### config.mk
export PLATFORM = asap7
export DESIGN_NAME = an_barrett_decoder_pipe
export DESIGN_NICKNAME = d
export VERILOG_FILES = /design/src/rtl/an_code_pkg.sv /design/src/rtl/an_barrett_core.sv /design/src/rtl/an_barrett_decoder_pipe.sv
export SDC_FILE = /design/constraint.sdc
export NUM_CORES = 1
export LEC_CHECK = 0
export BUFFER_PORTS_ARGS = -buffer_cell BUFx2_ASAP7_75t_R
export CAP_MARGIN = 20
export CORE_MARGIN = 1
export CORE_UTILIZATION = 45
export CORNER = BC
export DETAILED_ROUTE_END_ITERATION = 16
export HOLD_SLACK_MARGIN = 10.0
export SLEW_MARGIN = 20
export SYNTH_ARGS = -nofsm -noshare
export SYNTH_HDL_FRONTEND = slang
export SYNTH_SLANG_ARGS = --single-unit
### constraint.sdc
# times in ps, capacitances in fF
create_clock -name clk -period 1066 [get_ports clk]
set_input_delay 159.9 -clock clk [delete_from_list [all_inputs] [get_ports clk]]
set_output_delay 159.9 -clock clk [all_outputs]
set_load 2 [all_outputs]
### src/rtl/an_code_pkg.sv
// Shared AN-code definitions: default code parameters, Barrett constant
// derivation and a ceil-log2 helper used to size AN-code datapaths.
package an_code_pkg;

    localparam int unsigned AN_DEF_A      = 13;
    localparam int unsigned AN_DEF_CW_W   = 12;
    localparam int unsigned AN_DEF_DATA_W = 8;
    localparam int unsigned AN_DEF_CNT_W  = 16;

    // Barrett constants for a given modulus and codeword width.
    typedef struct packed {
        logic [63:0] mu;
        logic [31:0] k;
    } an_barrett_t;

    // ceil(log2(value)); returns 0 for value <= 1.
    function automatic int unsigned clog2(input logic [63:0] value);
        int unsigned r;
        logic [63:0] v;
        r = 0;
        v = (value > 64'd0) ? value - 64'd1 : 64'd0;
        while (v > 64'd0) begin
            r = r + 1;
            v = v >> 1;
        end
        return r;
    endfunction

    // K = 2*CW_W keeps the quotient estimate within one of the true quotient.
    function automatic an_barrett_t an_barrett_params(input int unsigned a,
                                                      input int unsigned cw_w);
        an_barrett_t p;
        p.k  = 32'(2 * cw_w);
        p.mu = (64'd1 << p.k) / 64'(a);
        return p;
    endfunction

endpackage

### src/rtl/an_barrett_core.sv
// Combinational Barrett reduce-and-correct for AN codes. The reduce half
// turns c*MU into a quotient estimate and a partial remainder; the correct
// half applies the single conditional subtraction and derives error flags.
// The halves are independent so a pipeline can register between them.
module an_barrett_core
    import an_code_pkg::*;
#(
    parameter int unsigned A      = AN_DEF_A,
    parameter int unsigned CW_W   = AN_DEF_CW_W,
    parameter int unsigned DATA_W = AN_DEF_DATA_W
) (
    // reduce
    input  logic [CW_W+clog2(an_barrett_params(A, CW_W).mu + 64'd1)-1:0] i_p,
    input  logic [CW_W-1:0]        i_c,
    output logic [CW_W-1:0]        o_q_est,
    output logic [CW_W-1:0]        o_t,
    // correct
    input  logic [CW_W-1:0]        i_q_est,
    input  logic [CW_W-1:0]        i_t,
    output logic [DATA_W-1:0]      o_q,
    output logic [clog2(A)-1:0]    o_r,
    output logic                   o_range,
    output logic                   o_err
);

    localparam an_barrett_t     BP   = an_barrett_params(A, CW_W);
    localparam int unsigned     K    = BP.k;
    localparam int unsigned     MU_W = clog2(BP.mu + 64'd1);
    localparam int unsigned     P_W  = CW_W + MU_W;
    localparam int unsigned     R_W  = clog2(A);
    localparam logic [CW_W-1:0] A_CW = CW_W'(A);

    logic            w_unused_plo;
    logic            w_corr;
    logic [CW_W-1:0] w_q;
    logic [CW_W-1:0] w_r;

    // Product bits below 2^K only carry the fractional part of c/A.
    assign w_unused_plo = ^i_p[K-1:0];

    // Quotient estimate and partial remainder; q_est*A <= c so CW_W bits are exact.
    always_comb begin
        o_q_est = CW_W'(i_p[P_W-1:K]);
        o_t     = i_c - o_q_est * A_CW;
    end

    // One correction step brings t from [0, 2A) into [0, A).
    always_comb begin
        w_corr  = (i_t >= A_CW);
        w_q     = i_q_est + CW_W'(w_corr);
        w_r     = w_corr ? (i_t - A_CW) : i_t;
        o_q     = DATA_W'(w_q);
        o_r     = R_W'(w_r);
        o_range = ((w_q >> DATA_W) != '0);
        o_err   = (w_r != '0) | o_range;
    end

endmodule

### src/rtl/an_barrett_decoder_pipe.sv
// Three-stage pipelined AN-code decoder using Barrett reduction, with a
// valid/ready stream on both sides and a saturating delivered-error counter.
module an_barrett_decoder_pipe
    import an_code_pkg::*;
#(
    parameter int unsigned A      = AN_DEF_A,
    parameter int unsigned CW_W   = AN_DEF_CW_W,
    parameter int unsigned DATA_W = AN_DEF_DATA_W,
    parameter int unsigned CNT_W  = AN_DEF_CNT_W
) (
    input  logic                clk,
    input  logic                rst,
    input  logic                in_valid,
    output logic                in_ready,
    input  logic [CW_W-1:0]     in_cw,
    output logic                out_valid,
    input  logic                out_ready,
    output logic [DATA_W-1:0]   out_q,
    output logic [clog2(A)-1:0] out_r,
    output logic                out_err,
    output logic                out_range,
    output logic [CNT_W-1:0]    err_cnt,
    input  logic                cnt_clr
);

    localparam an_barrett_t BP   = an_barrett_params(A, CW_W);
    localparam logic [63:0] MU   = BP.mu;
    localparam int unsigned MU_W = clog2(MU + 64'd1);
    localparam int unsigned P_W  = CW_W + MU_W;
    localparam int unsigned R_W  = clog2(A);

    logic              w_en;
    logic [P_W-1:0]    w_p;
    logic [CW_W-1:0]   w_q_est;
    logic [CW_W-1:0]   w_t;
    logic [DATA_W-1:0] w_q;
    logic [R_W-1:0]    w_r;
    logic              w_range;
    logic              w_err;
    logic              w_hs_err;

    logic              r_s1_valid;
    logic [CW_W-1:0]   r_s1_c;
    logic [P_W-1:0]    r_s1_p;
    logic              r_s2_valid;
    logic [CW_W-1:0]   r_s2_q_est;
    logic [CW_W-1:0]   r_s2_t;

    assign w_en     = !out_valid | out_ready;
    assign in_ready = w_en;
    assign w_p      = P_W'(in_cw) * P_W'(MU);
    assign w_hs_err = out_valid & out_ready & out_err;

    an_barrett_core #(
        .A      (A),
        .CW_W   (CW_W),
        .DATA_W (DATA_W)
    ) u_core (
        .i_p     (r_s1_p),
        .i_c     (r_s1_c),
        .o_q_est (w_q_est),
        .o_t     (w_t),
        .i_q_est (r_s2_q_est),
        .i_t     (r_s2_t),
        .o_q     (w_q),
        .o_r     (w_r),
        .o_range (w_range),
        .o_err   (w_err)
    );

    // Pipeline: all stages advance together on the global enable, so bubbles hold their slot.
    always_ff @(posedge clk) begin
        if (rst) begin
            r_s1_valid <= 1'b0;
            r_s1_c     <= '0;
            r_s1_p     <= '0;
            r_s2_valid <= 1'b0;
            r_s2_q_est <= '0;
            r_s2_t     <= '0;
            out_valid  <= 1'b0;
            out_q      <= '0;
            out_r      <= '0;
            out_err    <= 1'b0;
            out_range  <= 1'b0;
        end else if (w_en) begin
            r_s1_valid <= in_valid;
            r_s1_c     <= in_cw;
            r_s1_p     <= w_p;
            r_s2_valid <= r_s1_valid;
            r_s2_q_est <= w_q_est;
            r_s2_t     <= w_t;
            out_valid  <= r_s2_valid;
            out_q      <= w_q;
            out_r      <= w_r;
            out_err    <= w_err;
            out_range  <= w_range;
        end
    end

    // Saturating count of delivered erroring results; a clear still counts a coincident one.
    always_ff @(posedge clk) begin
        if (rst) begin
            err_cnt <= '0;
        end else if (cnt_clr) begin
            err_cnt <= w_hs_err ? CNT_W'(1) : '0;
        end else if (w_hs_err && (err_cnt != '1)) begin
            err_cnt <= err_cnt + CNT_W'(1);
        end
    end

endmodule

==> run_results.csv, run 1 <==
group,metric,value,unit
job,max_cap_viol_count,0,
sta,rsz0062_at_grt,"no",
setup_path,cpMaxStageDelayCell,"FAx1",
clock_network,cts_made_buffers,9,
sta,fmax,1280,MHz
clock_network,clk_latency,48,ps
hold_path,hp-start,"r_s2_valid",
setup_path,path_buf_inv,4,
floorplan,dieArea,336,µm²
logic_synthesis,syn_nets,1077,
sta,maxSlewHeadroom,0.555,
setup_path,critPathRequiredTime,1105,ps
floorplan,row_count,60,
sta,setup_viol,0,
routing,routed_wl,2430,µm
layout,diodes,0,
clock_network,cts_setup_buffers,0,
setup_path,arrival,823,ps
setup_path,critPathMaxFanout,24,
floorplan,initial_core_util,0.455,
power,total_power,1.06,mW
setup_path,timing.critical_path.mode_cell,"FAx1",
layout,layout_common_cells,"INVx1 (133), DFFHQNx1 (75), XNOR2x2 (72)",
floorplan,ioPinCount,49,
power,p_leak,89.4,nW
clock_network,cts_resized,0,
logic_synthesis,ys_ff_latch,75,
global_route,grtUsageTotal,0.0873,
layout,layout_commonest_cell,"INVx1",
outcome,status,"finished clean",
routing,via_per_inst,7.37,
routing,antenna_left,0,
routing,drc,0,
routing,wl_m3,1290,µm
sta,fin_crit_sh,0.735,
global_route,grt_max_degree,55,
routing,routedWlPerCell,2.15,µm
layout,final_layout_size_suffix_gt1_frac,0.415,
global_route,grt_pass1_wl,3860,µm
global_route,grt-ovfl-total,0,
logic_synthesis,synth_area,120,µm²
sta,fin_crit,784,ps
setup_path,start_kind,"primary input",
global_route,grt_pass1_vias,7556,
clock_network,cts_htree_levels,3,
sta,worst_slew_pin_slew,142,ps
clock_network,cts_max_path_buffers,2,
layout,nets,1086,
logic_synthesis,syn_inst,997,
setup_path,path_class,"primary input to flop",
floorplan,die_x,18.3,µm
clock_network,root_buffer,"BUFx4",
floorplan,fp.dieH,18.3,µm
placed_design,gp_congestion,0.576,
power,powerDensity,8450,mW/mm²
setup_path,crit_chain,"BUFx2, INVx1, FAx1, XNOR2x2, XNOR2x2, FAx1, INVx1, FAx1, INVx1, FAx1, XNOR2x2, OR4x1, OR3x1, OR5x1, OR3x1, AO21x1, AND3x1, XOR2x2, AO32x1",
placed_design,dp_hpwl,1910,µm
sta,hold_ws,38.6,ps
layout,fillers,1428,
layout,register_area,21.9,µm²
clock_network,cts_tree,"built",
routing,dr_total_vias,8333,
sta,tns,0,ps
clock_network,postCtsHoldBufs,0,
setup_path,cp-startpoint,"in_cw[8]",
logic_synthesis,ys_types,40,
placed_design,portBuffers,48,
clock_network,clock_sinks,75,
routing,wl_m2,960,µm
sta,fin_worst_skew,2.91,ps
setup_path,crit_path_end_kind,"flop",
clock_network,clkTransAtPathRegs,18,ps
logic_synthesis,ys_seq_area_frac,0.183,
layout,multi_input_area,88.1,µm²
layout,area_delta_synth_final,5.14,%
floorplan,core,263,µm²
logic_synthesis,yosys_warnings,1,
routing,wl_m4,153,µm
sta,hold_viol_final,0,
hold_path,worstHoldPathType,"flop to flop",
power,irDropWorstVdd,3000,µV
logic_synthesis,syn_avg_cell_area,0.120,µm²
sta,slew_violations,0,
routing,first_pass_iters,4,
routing,drt-initial-drc-count,184,
setup_path,reg2reg_from,"r_s1_p[24]",
setup_path,critPathTopFamily,"adder cells",
setup_path,critical_path.max_stage_delay,88,ps
## path summary, 6_finish.rpt
path / end / slack, ps / cells after the start
worst max-delay path: r_s1_p[25] / 282 / 19
worst min register to register: out_valid / 39 / 1
worst min-delay path: out_valid / 39 / 1
worst max register to register: r_s2_t[11] / 625 / 18
## cell families after synthesis
group	Yosys count	synth area share
compound gates	209	0.202
xor+xnor	112	0.150
fa+ha+maj	95	0.142
buf+inv	189	0.0830
flops	75	0.183
simple gates	317	0.240
## per-stage QoR
step / instances / utilization / instance area [µm²] / worst slack, ps
after floorplan: 997 / - / 120 / 326
after global placement: 1113 / 0.467 / 123 / 240
after detailed placement: 1115 / 0.470 / 124 / 230
after CTS: 1131 / 0.478 / 126 / 286
after global routing: 1131 / 0.478 / 126 / 257
final: 1131 / 0.478 / 126 / 282
## registers in the layout (all words and copies together) (netlist names)
signal	flops
err_cnt	16
out_err	1
out_q	8
out_r	4
out_range	1
out_valid	1
r_s1_c	12
r_s1_p	9
r_s1_valid	1
r_s2_q_est	9
r_s2_t	12
r_s2_valid	1
## power by group
| group | switching, mW | leakage, nW | internal [mW] |
|---|---|---|---|
| clock network | 0.0415 | 1.97 | 0.0513 |
| logic | 0.361 | 75.3 | 0.441 |
| registers | 0.0243 | 12.1 | 0.145 |
## synth_stat cells, drive strengths merged
| cell | count | share of area |
|---|---|---|
| INV | 135 | 0.050 |
| DFFHQN | 75 | 0.18 |
| XNOR2 | 73 | 0.098 |
| AND2 | 63 | 0.046 |
| FA | 63 | 0.11 |
| NAND2 | 63 | 0.046 |
| OA211 | 61 | 0.059 |
| BUF | 54 | 0.033 |
| AO21 | 52 | 0.038 |
| OR3 | 48 | 0.035 |
| AND3 | 43 | 0.031 |
| XOR2 | 39 | 0.052 |
| NOR2 | 37 | 0.027 |
| OA21 | 36 | 0.031 |
| MAJ | 32 | 0.035 |
| OR2 | 31 | 0.023 |
| OAI21 | 12 | 0.012 |
| AO32 | 10 | 0.0097 |
| OR4 | 9 | 0.0077 |
| AND4 | 8 | 0.0068 |
| AOI21 | 8 | 0.0078 |
| OR5 | 8 | 0.0078 |
| AO221 | 7 | 0.0085 |
| AOI211 | 5 | 0.0073 |
| OA31 | 5 | 0.0091 |
| AO31 | 3 | 0.0058 |
| NOR3 | 3 | 0.0040 |
| OA22 | 3 | 0.0037 |
| AND5 | 2 | 0.0019 |
| AO211 | 2 | 0.0039 |
| AOI221 | 2 | 0.0034 |
| NAND3 | 2 | 0.0027 |
| AO22 | 1 | 0.0011 |
| AO33 | 1 | 0.0012 |
| AOI22 | 1 | 0.0012 |
## routing by layer
layer	GRT usage	vias to the layer above	part of all wire
M7	0	-	0
M6	0	0	0
M5	0.0131	0	0.011
M4	0.0157	37	0.063
M3	0.190	354	0.53
M2	0.203	4722	0.40
M1	-	3220	-
## layout make-up
type,instances,area share
clock buffers,13,0.0161
well taps,120,0.0278
inverters,135,0.0471
repair buffers,52,0.0343
flip-flops and latches,75,0.174
clock inverters,3,0.00208
multi-input cells,733,0.699
No activity file was read; power rests on OpenSTA's default activity.
==> inputs of run 2 (changes only) <==
--- a/config.mk
+++ b/config.mk
@@ -12,6 +12,7 @@
 export CORNER = BC
 export DETAILED_ROUTE_END_ITERATION = 16
 export HOLD_SLACK_MARGIN = 10.0
+export PLACE_DENSITY = 0.66
 export SLEW_MARGIN = 20
 export SYNTH_ARGS = -nofsm -noshare
 export SYNTH_HDL_FRONTEND = slang
==> constraint.sdc (replaced) <==
# times in ps, capacitances in fF
create_clock -name clk -period 670 [get_ports clk]
set_input_delay 100.5 -clock clk [delete_from_list [all_inputs] [get_ports clk]]
set_output_delay 100.5 -clock clk [all_outputs]
set_load 2 [all_outputs]
==> run 2 against run 1 <==
  * Sequential power is 59% higher
  * Hold slack worse by 0.26 ps
  * Sequential share of layout area is 0.18 points lower
  * Final cell count rose by 1.8%
  * Wire length decreased by 5.6%
  * Cell area up 1.1%
  * First-iteration DRC count up 36%
  * Highest routed layer unchanged
==> run_results.csv, run 2 (synthesized netlist as in run 1, its figures left out) <==
group,metric,value,unit
setup_path,cpMaxStageDelayCell,"FAx1",
sta,setup_viol,0,
setup_path,critPathMaxFanout,9,
routing,routed.top_layer,"M5",
hold_path,worstHoldPathType,"flop to flop",
routing,antenna_left,0,
floorplan,ioPinCount,49,
placed_design,dp_hpwl,1840,µm
sta,hold_ws,38.4,ps
setup_path,timing.critical_path.mode_cell,"FAx1",
routing,routed_wl,2290,µm
clock_network,clkTransAtPathRegs,18,ps
floorplan,core,263,µm²
clock_network,clock_sinks,75,
sta,fin_crit,602,ps
placed_design,portBuffers,48,
placed_design,dpl_cell_area,125,µm²
sta,setup_slack,68.2,ps
sta,fin_crit_sh,0.898,
global_route,grtUsageTotal,0.0827,
routing,wl_m4,183,µm
setup_path,critical_path.max_stage_delay,72,ps
sta,fin_worst_skew,2.92,ps
sta,worst_slew_pin_slew,129,ps
clock_network,cts_htree_levels,3,
global_route,grt_pass1_vias,7592,
routing,wl_m2,875,µm
clock_network,root_buffer,"BUFx4",
job,max_cap_viol_count,0,
clock_network,postCtsHoldBufs,0,
routing,wl_m3,1210,µm
layout,largest_reg_flops,16,
routing,drc,0,
routing,via_per_inst,7.28,
clock_network,cts_resized,0,
clock_network,cts_tree,"built",
floorplan,row_count,60,
routing,dr_total_vias,8384,
global_route,grt-ovfl-total,0,
setup_path,crit_path_end_kind,"flop",
layout,final_layout_size_suffix_gt1_frac,0.429,
layout,fin_area,127,µm²
floorplan,initial_core_util,0.455,
layout,top_regs,"err_cnt (16), r_s1_c (12), r_s2_t (12)",
setup_path,start_kind,"primary input",
sta,fmax,1660,MHz
sta,tns,0,ps
placed_design,gp_congestion,0.585,
clock_network,cts_setup_buffers,0,
sta,maxSlewHeadroom,0.597,
floorplan,dieArea,336,µm²
routing,first_pass_iters,4,
sta,slew_violations,0,
layout,nets,1106,
power,powerDensity,13300,mW/mm²
floorplan,die_x,18.3,µm
clock_network,clk_latency,47,ps
layout,fillers,1384,
layout,diodes,0,
global_route,grt_pass1_wl,3730,µm
routing,drt-initial-drc-count,251,
layout,area_delta_synth_final,6.26,%
setup_path,arrival,640,ps
outcome,status,"finished clean",
layout,layout_commonest_cell,"INVx1",
clock_network,cts_max_path_buffers,2,
routing,routedWlPerCell,1.99,µm
power,p_leak,90.1,nW
setup_path,crit_chain,"BUFx2, INVx1, FAx1, XNOR2x2, XNOR2x2, FAx1, INVx1, FAx1, INVx1, FAx1, XNOR2x2, OR4x1, OR3x1, OR5x1, OR3x1, AO21x1, AND3x1, XOR2x2, AO32x1",
setup_path,path_class,"primary input to flop",
setup_path,critPathRequiredTime,708,ps
layout,layout_common_cells,"INVx1 (131), DFFHQNx1 (75), XNOR2x2 (72)",
power,irDropWorstVdd,6310,µV
sta,hold_viol_final,0,
floorplan,fp.dieH,18.3,µm
placed_design,dp_slack,14.9,ps
sta,rsz0062_at_grt,"no",
global_route,grt_max_degree,57,
layout,top_register,"err_cnt",
clock_network,cts_made_buffers,9,
## run 2: worst max-delay path: cells and delay by family
kind	cells	cell delay, ps
AND/OR/NAND/NOR	5	117
buffers and inverters	4	53
XOR/XNOR	4	112
adder cells (fa/ha/maj)	4	219
AO/OA/AOI/OAI	2	36
## run 2: cell type report
| class | count | area (µm²) | area share |
|---|---|---|---|
| sequential | 75 | 21.9 | 0.172 |
| clock buffer | 13 | 2.06 | 0.0161 |
| inverter | 135 | 5.96 | 0.0468 |
| clock inverter | 3 | 0.262 | 0.00206 |
| tap | 120 | 3.50 | 0.0275 |
| multi-input combinational | 733 | 88.1 | 0.692 |
| timing repair buffer | 72 | 5.60 | 0.0440 |
## run 2: power breakdown
group          internal (mW)  leakage (nW)  switching, mW  total, mW
combinational          0.709          76.0          0.571       1.28
clock                 0.0848          2.02         0.0639      0.149
sequential             0.231          12.1         0.0380      0.269
total                   1.02          90.1          0.673       1.70
## run 2: worst paths after layout
check	startpoint	to	slack (ps)	cells past startpoint
max	in_cw[8]	r_s1_p[25]	68	19
min	r_s2_valid	out_valid	38	1
max reg2reg	r_s1_p[24]	r_s2_t[11]	231	18
min reg2reg	r_s2_valid	out_valid	38	1
## run 2: routing by layer
| metal | up-vias | global-route usage |
|---|---|---|
| M1 | 3261 | - |
| M2 | 4721 | 0.198 |
| M3 | 367 | 0.175 |
| M4 | 35 | 0.0119 |
| M5 | 0 | 0.0147 |
| M6 | 0 | 0 |
| M7 | - | 0 |
## run 2: metrics by stage
stage | instances | power [mW] | util
floorplan | 997 | 1.47 | -
global placement | 1135 | 1.55 | 0.475
detailed placement | 1135 | 1.56 | 0.475
CTS | 1151 | 1.70 | 0.483
global route | 1151 | 1.76 | 0.483
finish | 1151 | 1.70 | 0.483
==> inputs of run 3 (changes only) <==
--- a/config.mk
+++ b/config.mk
@@ -7,12 +7,14 @@
 export LEC_CHECK = 0
 export BUFFER_PORTS_ARGS = -buffer_cell BUFx2_ASAP7_75t_R
 export CAP_MARGIN = 20
+export CELL_PAD_IN_SITES_DETAIL_PLACEMENT = 1
+export CELL_PAD_IN_SITES_GLOBAL_PLACEMENT = 1
 export CORE_MARGIN = 1
 export CORE_UTILIZATION = 45
 export CORNER = BC
 export DETAILED_ROUTE_END_ITERATION = 16
 export HOLD_SLACK_MARGIN = 10.0
-export PLACE_DENSITY = 0.66
+export PLACE_DENSITY_LB_ADDON = 0.1
 export SLEW_MARGIN = 20
 export SYNTH_ARGS = -nofsm -noshare
 export SYNTH_HDL_FRONTEND = slang
==> run 3 against run 2 <==
  * Sequential power about the same
  * Register-to-register slack got worse by 5 ps
  * Power shrank 0.48%
  * Fmax up 2.8%
  * Non-clock buffer count is 2 lower
  * Die area unchanged
  * Via count increased by 0.54%
  * Final cell count shrank 0.17%
==> run_results.csv, run 3 (synthesized netlist as in run 1, its figures left out) <==
group,metric,value,unit
layout,layout_commonest_cell,"INVx1",
sta,fin_crit,585,ps
routing,drt-initial-drc-count,195,
setup_path,path_class,"primary input to flop",
global_route,grt_pass1_wl,4040,µm
routing,wl_m4,119,µm
placed_design,dp_hpwl,2060,µm
sta,hold_ws,38.3,ps
routing,dr_total_vias,8429,
sta,fin_crit_sh,0.874,
clock_network,cts_htree_levels,3,
power,total_power,1.69,mW
clock_network,cts_resized,0,
layout,top_register,"err_cnt",
floorplan,ioPinCount,49,
sta,setup_slack,84.6,ps
sta,fmax,1710,MHz
floorplan,row_count,60,
power,irDropWorstVdd,5160,µV
global_route,grt-ovfl-total,0,
clock_network,postCtsHoldBufs,0,
layout,fin_area,127,µm²
placed_design,dp_slack,29.3,ps
setup_path,critPathRequiredTime,708,ps
sta,rsz0062_at_grt,"no",
floorplan,fp.dieH,18.3,µm
clock_network,clk_latency,48,ps
routing,via_per_inst,7.34,
setup_path,critPathMaxFanout,13,
routing,wl_m2,1020,µm
clock_network,cts_setup_buffers,0,
outcome,status,"finished clean",
hold_path,worstHoldPathType,"flop to flop",
sta,worst_slew_pin_slew,152,ps
clock_network,cts_max_path_buffers,2,
layout,diodes,0,
global_route,grt_pass1_vias,8022,
sta,hold_viol_final,0,
routing,routed_wl,2540,µm
setup_path,start_kind,"primary input",
placed_design,dpl_cell_area,125,µm²
floorplan,initial_core_util,0.455,
placed_design,portBuffers,48,
routing,wl_m3,1370,µm
clock_network,cts_tree,"built",
layout,top_regs,"err_cnt (16), r_s1_c (12), r_s2_t (12)",
layout,nets,1104,
layout,final_util,0.481,
job,max_cap_viol_count,0,
setup_path,arrival,624,ps
global_route,grtUsageTotal,0.0910,
clock_network,root_buffer,"BUFx4",
layout,layout_common_cells,"INVx1 (131), DFFHQNx1 (75), XNOR2x2 (72)",
clock_network,clkTransAtPathRegs,18,ps
floorplan,core,263,µm²
routing,antenna_left,0,
routing,first_pass_iters,4,
sta,slew_violations,0,
layout,final_layout_size_suffix_gt1_frac,0.428,
global_route,grt_max_degree,70,
sta,fin_worst_skew,3.28,ps
floorplan,die_x,18.3,µm
routing,drc,0,
power,p_leak,89.6,nW
setup_path,crit_path_end_kind,"flop",
sta,setup_viol,0,
layout,area_delta_synth_final,5.78,%
layout,stdcell_count,1149,
floorplan,dieArea,336,µm²
placed_design,placed_cells,1133,
sta,maxSlewHeadroom,0.524,
sta,tns,0,ps
power,powerDensity,13300,mW/mm²
clock_network,cts_made_buffers,9,
placed_design,gp_congestion,0.566,
layout,largest_reg_flops,16,
routing,routedWlPerCell,2.21,µm
clock_network,clock_sinks,75,
## run 3: path summary, 6_finish.rpt
kind / from / end / slack [ps] / cells after the start
worst max-delay path: in_cw[3] / r_s1_p[25] / 85 / 18
worst min-delay path: r_s2_valid / out_valid / 38 / 1
worst max register to register: r_s1_p[24] / r_s2_t[11] / 226 / 18
worst min register to register: r_s2_valid / out_valid / 38 / 1
## run 3: area by class of cell
class / instances / area [µm²]
fillers: 1831 / 137
inverters: 135 / 5.96
flip-flops and latches: 75 / 21.9
clock inverters: 2 / 0.175
well taps: 120 / 3.50
clock buffers: 14 / 1.69
repair buffers: 70 / 5.48
multi-input cells: 733 / 88.1
## run 3: critical path, cell delays in order
cell,delay (ps)
BUFx2,26
INVx1,19
FAx1,38
INVx1,14
FAx1,33
BUFx3,21
FAx1,43
FAx1,57
FAx1,57
XNOR2x2,31
OR4x1,29
OR3x1,24
OR5x1,33
OR3x1,21
AO21x1,19
AND3x1,14
XOR2x2,23
AO32x1,17
## run 3: power breakdown
part           switching [mW]  total (mW)  internal [mW]  leakage, nW
Sequential             0.0377       0.269          0.231         12.1
Clock                  0.0619       0.125         0.0631         1.49
Combinational           0.585        1.30          0.711         76.0
## run 3: routing by layer
layer  share of wire  global-route usage
M4             0.047              0.0138
M7                 0                   0
M6                 0                   0
M2              0.40               0.208
M3              0.54               0.202
M5             0.013              0.0139
